===== src/rtl/regfile_scb_if.sv =====
`default_nettype none
// ============================================================================
// Module   : regfile_scb_if
// Brief    : Read, write, allocate and dump signal bundle for regfile_scb.
// Revision : 1.0
// ============================================================================
interface regfile_scb_if #(
    parameter int DATA_WIDTH  = 32,
    parameter int ADDR_WIDTH  = 5,
    parameter int NB_RD_PORTS = 2
);
    logic [NB_RD_PORTS*ADDR_WIDTH-1:0] i_raddr;
    logic [NB_RD_PORTS*DATA_WIDTH-1:0] o_rdata;
    logic [NB_RD_PORTS-1:0]            o_rpend;
    logic                              i_wen;
    logic [ADDR_WIDTH-1:0]             i_waddr;
    logic [DATA_WIDTH-1:0]             i_wdata;
    logic                              i_alloc;
    logic [ADDR_WIDTH-1:0]             i_alloc_addr;
    logic                              i_dump_start;
    logic                              o_dump_valid;
    logic                              i_dump_ready;
    logic [ADDR_WIDTH-1:0]             o_dump_addr;
    logic [DATA_WIDTH-1:0]             o_dump_data;
    logic                              o_dump_done;

    modport slave (
        input  i_raddr, i_wen, i_waddr, i_wdata, i_alloc, i_alloc_addr,
               i_dump_start, i_dump_ready,
        output o_rdata, o_rpend, o_dump_valid, o_dump_addr, o_dump_data, o_dump_done
    );

    modport master (
        output i_raddr, i_wen, i_waddr, i_wdata, i_alloc, i_alloc_addr,
               i_dump_start, i_dump_ready,
        input  o_rdata, o_rpend, o_dump_valid, o_dump_addr, o_dump_data, o_dump_done
    );
endinterface
`default_nettype wire


===== src/rtl/regfile_scb.sv =====
`default_nettype none
// ============================================================================
// Module   : regfile_scb
// Brief    : Multi-read-port register file with write bypass, pending-write
//            scoreboard and a handshaked sequential dump port.
// Revision : 1.0
// ============================================================================
module regfile_scb #(
    parameter int DATA_WIDTH  = 32,
    parameter int ADDR_WIDTH  = 5,
    parameter int NB_RD_PORTS = 2,
    parameter bit ZERO_REG    = 1'b1,
    parameter bit BYPASS      = 1'b1
) (
    input  logic          clk,
    input  logic          i_rst_n,
    regfile_scb_if.slave  bus
);
    localparam int DEPTH = 2**ADDR_WIDTH;
    localparam int NB_LK = NB_RD_PORTS + 1;

    typedef enum logic [1:0] {
        S_IDLE = 2'd0,
        S_RUN  = 2'd1,
        S_DONE = 2'd2
    } state_e;

    logic [DATA_WIDTH-1:0]             regs_q [DEPTH];
    logic [DEPTH-1:0]                  pend_q, pend_d;
    state_e                            state_q, state_d;
    logic [ADDR_WIDTH-1:0]             cnt_q, cnt_d;
    logic                              w_dump_valid, w_dump_done;
    logic                              w_wr_ok;
    logic [ADDR_WIDTH-1:0]             w_lk_addr [NB_LK];
    logic [DATA_WIDTH-1:0]             w_lk_data [NB_LK];
    logic [NB_RD_PORTS*DATA_WIDTH-1:0] w_rdata;
    logic [NB_RD_PORTS-1:0]            w_rpend;

    assign w_wr_ok = bus.i_wen && !(ZERO_REG && (bus.i_waddr == '0));

    always_ff @(posedge clk or negedge i_rst_n) begin
        if (!i_rst_n) begin
            for (int i = 0; i < DEPTH; i++) begin
                regs_q[i] <= '0;
            end
        end else if (w_wr_ok) begin
            regs_q[bus.i_waddr] <= bus.i_wdata;
        end
    end

    // Alloc is applied after the clear so a new producer supersedes the retiring one.
    always_comb begin
        pend_d = pend_q;
        for (int i = 0; i < DEPTH; i++) begin
            if (bus.i_wen && (bus.i_waddr == ADDR_WIDTH'(i))) begin
                pend_d[i] = 1'b0;
            end
            if (bus.i_alloc && (bus.i_alloc_addr == ADDR_WIDTH'(i))) begin
                pend_d[i] = 1'b1;
            end
        end
        if (ZERO_REG) begin
            pend_d[0] = 1'b0;
        end
    end

    always_ff @(posedge clk or negedge i_rst_n) begin
        if (!i_rst_n) begin
            pend_q <= '0;
        end else begin
            pend_q <= pend_d;
        end
    end

    // Lookup slots 0..NB_RD_PORTS-1 serve the read ports; the last serves the dump port.
    for (genvar k = 0; k < NB_RD_PORTS; k++) begin : g_rd
        assign w_lk_addr[k]                          = bus.i_raddr[k*ADDR_WIDTH +: ADDR_WIDTH];
        assign w_rdata[k*DATA_WIDTH +: DATA_WIDTH]   = w_lk_data[k];
        assign w_rpend[k]                            = pend_q[w_lk_addr[k]];
    end

    assign w_lk_addr[NB_RD_PORTS] = cnt_q;

    for (genvar k = 0; k < NB_LK; k++) begin : g_lk
        assign w_lk_data[k] =
            (ZERO_REG && (w_lk_addr[k] == '0))                    ? '0          :
            (BYPASS && bus.i_wen && (bus.i_waddr == w_lk_addr[k])) ? bus.i_wdata :
                                                                     regs_q[w_lk_addr[k]];
    end

    always_ff @(posedge clk or negedge i_rst_n) begin
        if (!i_rst_n) begin
            state_q <= S_IDLE;
            cnt_q   <= '0;
        end else begin
            state_q <= state_d;
            cnt_q   <= cnt_d;
        end
    end

    always_comb begin
        state_d      = state_q;
        cnt_d        = cnt_q;
        w_dump_valid = 1'b0;
        w_dump_done  = 1'b0;
        case (state_q)
            S_IDLE: begin
                if (bus.i_dump_start) begin
                    state_d = S_RUN;
                    cnt_d   = '0;
                end
            end
            S_RUN: begin
                w_dump_valid = 1'b1;
                if (bus.i_dump_ready) begin
                    if (&cnt_q) begin
                        state_d = S_DONE;
                    end else begin
                        cnt_d = cnt_q + 1'b1;
                    end
                end
            end
            S_DONE: begin
                w_dump_done = 1'b1;
                cnt_d       = '0;
                state_d     = S_IDLE;
            end
            default: begin
                state_d = S_IDLE;
                cnt_d   = '0;
            end
        endcase
    end

    assign bus.o_rdata      = w_rdata;
    assign bus.o_rpend      = w_rpend;
    assign bus.o_dump_valid = w_dump_valid;
    assign bus.o_dump_done  = w_dump_done;
    assign bus.o_dump_addr  = cnt_q;
    assign bus.o_dump_data  = w_lk_data[NB_RD_PORTS];
endmodule
`default_nettype wire


===== src/flat_wrapper.sv =====
// flat-port wrapper written by rule: the top's interface ports become plain ports
module regfile_scb_flat 
#(
    parameter int DATA_WIDTH  = 32,
    parameter int ADDR_WIDTH  = 5,
    parameter int NB_RD_PORTS = 2,
    parameter bit ZERO_REG    = 1'b1,
    parameter bit BYPASS      = 1'b1
)
  (clk, i_rst_n, bus_i_raddr, bus_i_wen, bus_i_waddr, bus_i_wdata, bus_i_alloc, bus_i_alloc_addr, bus_i_dump_start, bus_i_dump_ready, bus_o_rdata, bus_o_rpend, bus_o_dump_valid, bus_o_dump_addr, bus_o_dump_data, bus_o_dump_done);
  regfile_scb_if #(.DATA_WIDTH(DATA_WIDTH), .ADDR_WIDTH(ADDR_WIDTH), .NB_RD_PORTS(NB_RD_PORTS)) bus_i ();
  input  logic clk;
  input  logic i_rst_n;
  input wire logic [$bits(bus_i.i_raddr)-1:0] bus_i_raddr;
  input wire logic [$bits(bus_i.i_wen)-1:0] bus_i_wen;
  input wire logic [$bits(bus_i.i_waddr)-1:0] bus_i_waddr;
  input wire logic [$bits(bus_i.i_wdata)-1:0] bus_i_wdata;
  input wire logic [$bits(bus_i.i_alloc)-1:0] bus_i_alloc;
  input wire logic [$bits(bus_i.i_alloc_addr)-1:0] bus_i_alloc_addr;
  input wire logic [$bits(bus_i.i_dump_start)-1:0] bus_i_dump_start;
  input wire logic [$bits(bus_i.i_dump_ready)-1:0] bus_i_dump_ready;
  output wire logic [$bits(bus_i.o_rdata)-1:0] bus_o_rdata;
  output wire logic [$bits(bus_i.o_rpend)-1:0] bus_o_rpend;
  output wire logic [$bits(bus_i.o_dump_valid)-1:0] bus_o_dump_valid;
  output wire logic [$bits(bus_i.o_dump_addr)-1:0] bus_o_dump_addr;
  output wire logic [$bits(bus_i.o_dump_data)-1:0] bus_o_dump_data;
  output wire logic [$bits(bus_i.o_dump_done)-1:0] bus_o_dump_done;
  assign bus_i.i_raddr = bus_i_raddr;
  assign bus_i.i_wen = bus_i_wen;
  assign bus_i.i_waddr = bus_i_waddr;
  assign bus_i.i_wdata = bus_i_wdata;
  assign bus_i.i_alloc = bus_i_alloc;
  assign bus_i.i_alloc_addr = bus_i_alloc_addr;
  assign bus_i.i_dump_start = bus_i_dump_start;
  assign bus_i.i_dump_ready = bus_i_dump_ready;
  assign bus_o_rdata = bus_i.o_rdata;
  assign bus_o_rpend = bus_i.o_rpend;
  assign bus_o_dump_valid = bus_i.o_dump_valid;
  assign bus_o_dump_addr = bus_i.o_dump_addr;
  assign bus_o_dump_data = bus_i.o_dump_data;
  assign bus_o_dump_done = bus_i.o_dump_done;
  regfile_scb #(.DATA_WIDTH(DATA_WIDTH), .ADDR_WIDTH(ADDR_WIDTH), .NB_RD_PORTS(NB_RD_PORTS), .ZERO_REG(ZERO_REG), .BYPASS(BYPASS)) u_core (.clk(clk), .i_rst_n(i_rst_n), .bus(bus_i));
endmodule

===== config.mk =====
export PLATFORM = ihp-sg13g2
export DESIGN_NAME = regfile_scb_flat
export DESIGN_NICKNAME = d
export VERILOG_FILES = /design/src/rtl/regfile_scb_if.sv /design/src/rtl/regfile_scb.sv /design/src/flat_wrapper.sv
export SDC_FILE = /design/constraint.sdc
export NUM_CORES = 2
export LEC_CHECK = 0
export ABC_AREA = 1
export BUFFER_PORTS_ARGS = -buffer_cell sg13g2_buf_2
export CELL_PAD_IN_SITES_DETAIL_PLACEMENT = 0
export CELL_PAD_IN_SITES_GLOBAL_PLACEMENT = 1
export CORE_MARGIN = 20
export CORE_UTILIZATION = 45
export CTS_BUF_LIST = sg13g2_buf_16
export DETAILED_ROUTE_END_ITERATION = 10
export PLACE_DENSITY = 0.91
export SYNTH_ARGS = -nofsm -noshare
export SYNTH_HDL_FRONTEND = slang
export SYNTH_SLANG_ARGS = --single-unit
export TNS_END_PERCENT = 1

===== constraint.sdc =====
create_clock -name clk -period 2.3 [get_ports clk]
set_clock_uncertainty 0.15 [all_clocks]
set_input_delay 0.69 -clock clk [delete_from_list [all_inputs] [get_ports clk]]
set_output_delay 0.69 -clock clk [all_outputs]
set_load 0.01 [all_outputs]

Word level (Yosys, flattened, before mapping)
Cells that the tools add are included.
W data, S select, Z words.
{"block": "totals", "out_inout_bits": 105, "reg_bits": 1062, "input_bits": 58}
{"block": "classes", "mux": 94, "bitwise": 4, "magnitude_cmp": 7, "addsub": 1, "eq_ne": 71, "reduce_logical": 107}
{"op": "$bwmux W1024", "n": 1}
{"op": "$bmux W32 S5", "n": 3}
{"op": "$mux W32", "n": 13}
{"op": "$demux W32 S5", "n": 1}
{"op": "$eq A5 B5 Y1 const B", "n": 32}
{"op": "$eq A5 B4 Y1 const B", "n": 16}
{"op": "$logic_and A1 B1 Y1", "n": 67}
{"op": "$mux W1", "n": 66}
{"op": "$reduce_bool A2 Y1", "n": 31}
{"op": "$eq A5 B3 Y1 const B", "n": 8}
{"op": "$ge A6 B6 Y1 const B", "n": 4}
{"op": "$not A5 Y6", "n": 4}
{"op": "$eq A5 B2 Y1 const B", "n": 4}
{"op": "$logic_not A5 Y1", "n": 4}
{"op": "$eq A5 B5 Y1", "n": 3}
{"op": "$mux W5", "n": 3}
{"op": "$lt A5 B6 Y1 const B", "n": 2}
{"op": "$bmux W1 S5", "n": 2}
{"op": "$eq A5 B1 Y1 const B", "n": 2}
{"op": "$pmux W5 S2", "n": 1}
{"op": "$lt A6 B1 Y1 const B", "n": 1}
{"op": "$mux W2", "n": 3}
{"op": "$ne A2 B2 Y1 const B", "n": 3}
{"op": "$reduce_and A3 Y1", "n": 2}
{"op": "other kinds (8)", "n": 8}

Logic depth before layout (Yosys ltp)
{"block": "depth", "depth_word": 6, "depth_mapped": 15, "depth_no_buf": 11}

Least setup slack after synthesis
OpenSTA, ideal clock, no wires.
{"block": "synth_timing", "path_type": "in2out", "start": "input bus_i_raddr[0]", "end": "output bus_o_rdata[6]", "arrival_time_ps": 1564, "path_slack_ps": -104, "n_path_buf": 6, "cell_stages": 14, "t_required_ps": 1460, "cell_sequence": "buf_16 -> inv_8 -> buf_16 -> nor2_2 -> buf_8 -> buf_16 -> buf_16 -> buf_16 -> a22oi_1 -> a21oi_1 -> nor2_2 -> nand2_1 -> nand2_2 -> a21oi_2"}
{"block": "synth_between", "elab_chain_cells": 6}
{"item": "start: declaration", "line": "flat_wrapper.sv:14", "rtl": "input wire logic [$bits(bus_i.i_raddr)-1:0] bus_i_raddr;"}
{"item": "$not A5 Y6 (implied by the code)", "line": "regfile_scb.sv:88", "rtl": "regs_q[w_lk_addr[k]];"}
{"item": "$bmux W32 S5", "line": "regfile_scb.sv:88"}
{"item": "$mux W32 (implied by the code) (2 in series)", "line": "regfile_scb.sv:88"}
{"item": "$mux W32", "line": "regfile_scb.sv:87", "rtl": "(BYPASS && bus.i_wen && (bus.i_waddr == w_lk_addr[k])) ? bus.i_wdata :"}
{"item": "$mux W32 (*)", "line": "regfile_scb.sv:86", "rtl": "(ZERO_REG && (w_lk_addr[k] == '0)) ? '0 :"}
{"item": "end: declaration", "line": "flat_wrapper.sv:22", "rtl": "output wire logic [$bits(bus_i.o_rdata)-1:0] bus_o_rdata;"}
Mark *: on every way between the ends. The rest lies on a longest branch, timed or not. The select of a mux whose other input is x is not followed.

Worst setup path in the final report
{"block": "layout_timing", "start": "input bus_i_raddr[6]", "end": "output bus_o_rpend[1]"}
{"block": "layout_between", "elab_chain_cells": 2}
{"item": "$bmux W1 S5", "line": "regfile_scb.sv:79", "rtl": "assign w_rpend[k] = pend_q[w_lk_addr[k]];"}
{"item": "$mux W1 (implied by the code)", "line": "regfile_scb.sv:79"}
{"item": "end: declaration", "line": "flat_wrapper.sv:23", "rtl": "output wire logic [$bits(bus_i.o_rpend)-1:0] bus_o_rpend;"}
No other way between the ends. The select of a mux whose other input is x is not followed.

==> reports/qor.yml <==
grt:
  grt_pass1_wl_microns: 629000
  track_usage_pct: 16.6
  overflow: 0
  antenna_found_initial: 7
  grt_pass1_vias: 73234
  grt_max_degree: 17
drt:
  wl_per_cell_microns: 41.3
  firstDrtPassIters: 6
  routed_wl_microns: 452000
  drtAntennaViolNets: 0
  drc: 0
  vias: 81628
  first_iter_violations: 9540
  routed_via_density: 7.47
floorplan:
  die_height_microns: 579
  start_util_pct: 45.5
  core_sq_mm: 0.287
  placementRows: 141
  io_pins: 163
  dieArea_sq_mm: 0.335
  die_w_microns: 579
  n_tap_cell: 0
synthesis:
  synthTopCellsByArea: "dfrbpq_1, nand2_1, o21ai_1"
  syn_area_per_cell_sq_um: 13.4
  yosysTopAreaCell: "dfrbpq_1"
  ys_seq_elements: 1030
  synth_cell_type_count: 31
  yosys_warnings: 1
  synth_area_sq_mm: 0.131
  syn-num-nets: 9802
  seq_area_frac_synth_pct: 38.7
  yosysTopAreaCellShare_pct: 38.7
  synthCells: 9744
cts:
  cts_buffers: 178
  tritoncts: "built"
  cts_hold_buf: 0
  cts.htree.levels: 5
  cts_sinks: 1030
  root_buffer: "buf_16"
  cts.path.max_buffers: 4
  insertion_delay_ns: 0.44
  clk_pin_slew_ns: 0.02
place:
  gp_congestion: 0.590
  hpwlAfterDp_microns: 355000
  port_buffers: 162
  placed_cells: 10725
run_status:
  violations: "max-fanout violations, negative setup slack"
  status: "finished with violations"
critical_path:
  critPathMaxStageDelay_ns: 0.21
  rr_startpoint: "u_core.bus.o_dump_addr[2]"
  cp_data_required_time_ns: 1.46
  start_kind: "input pin"
  regToRegSetupSlack_ns: 0.62
  arrival_ns: 2.14
  critPathMaxFanout: 8
  slowest_stage: "nor2b_2"
  path_cells: "buf_4, buf_1, buf_2, buf_1, a21oi_1, o21ai_1, a21oi_2, o21ai_1, nand2_1, nor2b_1, nor2b_2, buf_8, buf_2"
  crit_path_end_kind: "primary output"
  startpoint: "bus_i_raddr[6]"
  crit_type: "in -> out"
timing:
  timing.fmax_mhz: 336
  slew_violations: 0
  setup_viol: 98
  fin_crit_ns: 2.98
  drv_fanout: 2
  tightest_slew_ns: 0.470
  setup-tns-final_ns: -50.60
  finalHoldViolCount: 0
  fin_hold_ws_ns: 0.140
  rsz0062_at_grt: "yes"
  fin_ws_ns: -0.677
  period_share_pct: 129
  maxSlewHeadroom_pct: 81.3
power:
  p_per_area_mw_per_mm2: 462
  switching_share_pct: 30.0
  seq_power_share_pct: 44.1
  p_sw_mw: 21.1
  intPower_mw: 49.4
  p_leak_nw: 9590
  clkPwrFrac_pct: 24.8
  combPwrFrac_pct: 31.2
  irDropWorstVdd_v: 0.0138
final_layout:
  final_cell_mix: "nand2_1, o21ai_1, dfrbpq_1"
  area_delta_synth_final_pct: 16.9
  fin_cells: 10924
  layout_commonest_cell: "nand2_1"
  drive_above_1_share_pct: 17.8
  layout.nets: 10973
  fill_cells: 15939
hold_path:
  hold_start: "u_core.regs_q[392]"
  hp-class: "reg -> reg"
flow_run:
  max_cap_viol_count: 0
==> state kept, by name, indices dropped and copies added, names as in the netlist <==
name / flops
u_core.state_q: 2
u_core.pend_q: 31
u_core.regs_q: 992
u_core.bus.o_dump_addr: 5
==> logic make-up after synthesis <==
family / Yosys count / synth area share [%]
simple gates: 3683 / 22.5
compound gates: 3189 / 23.1
buf+inv: 1835 / 15.7
flops: 1030 / 38.7
xor+xnor: 7 / 0.0779
==> metrics by stage <==
stage                     power, mW  utilization, %  setup WS (ns)  instance area (sq um)
after floorplan                41.6               -         -0.100                 131000
after global placement         50.1            49.4         -0.892                 142000
after detailed placement       50.7            49.4          -1.00                 142000
after CTS                      68.7            52.8         -0.751                 152000
after global routing           72.3            53.2         -0.786                 153000
final                          70.5            53.2         -0.677                 153000
==> synth_stat cells <==
master	n
inv_4	8
nand4_1	28
a21o_1	31
dfrbpq_1	1030
nor3_1	70
buf_16	43
and2_1	6
a221oi_1	4
o21ai_1	1652
xnor2_1	2
inv_1	517
nand2_1	2157
inv_2	12
a21oi_1	992
nor2_2	16
buf_2	186
nor2b_1	32
a22oi_1	473
nor4_1	1
inv_8	3
nor3_2	9
nand2_2	89
a21oi_2	37
nand3_1	790
buf_8	221
buf_1	506
or2_1	1
nand2b_1	233
nor2_1	251
xor2_1	5
buf_4	339
==> power groups by stage <==
stage          Sequential [mW]  Combinational, mW  Clock, mW
2_1_floorplan             29.8               11.9          0
3_3_place_gp              31.0               19.2          0
3_5_place_dp              31.0               19.6          0
4_1_cts                   30.9               20.6       17.2
5_1_grt                   31.2               23.2       17.9
6_report                  31.1               22.0       17.4
==> layout make-up <==
type                       instances  area [sq um]  share of cell area (%)
multi-input combinational       6879         60400                    39.6
clock buffer                     179          8120                    5.32
clock inverter                     1          7.26                 0.00476
sequential                      1030         50500                    33.1
timing repair buffer            2286         30500                    20.0
inverter                         540          3060                    2.01
antenna                            9          49.0                  0.0321
==> critical path, delay by kind of cell <==
| family | cells | cell delay (ns) |
|---|---|---|
| compound gates | 4 | 0.39 |
| buf+inv | 6 | 0.76 |
| simple gates | 3 | 0.29 |
==> layer usage <==
metal   wire, microns  vias to the layer above  GRT usage, %  part of all wire [%]
Metal4          63900                      499          3.20                    14
Metal1              -                    35754             -                     -
Metal3         205000                     7357          27.5                    45
Metal2         175000                    38018          36.0                    39
Metal5           7480                        -         0.647                   1.7
==> worst paths after layout <==
| check | endpoint | cells past startpoint |
|---|---|---|
| worst min-delay path | u_core.regs_q[392] | 2 |
| max in group asynchronous | u_core.regs_q[608] | 6 |
| min in group asynchronous | u_core.regs_q[980] | 2 |
| worst max register to register | u_core.bus.o_dump_addr[1] | 13 |
| worst min register to register | u_core.regs_q[392] | 2 |
| worst max-delay path | bus_o_rpend[1] | 13 |
==> what timing repair did <==
| item | CTS | global route |
|---|---|---|
| resized for setup | 265 | 169 |
| endpoints found under the setup margin | 98 | 98 |
| pin swaps | 45 | 52 |
| setup buffers | 10 | 6 |
(Power assumes the default switching activity.)
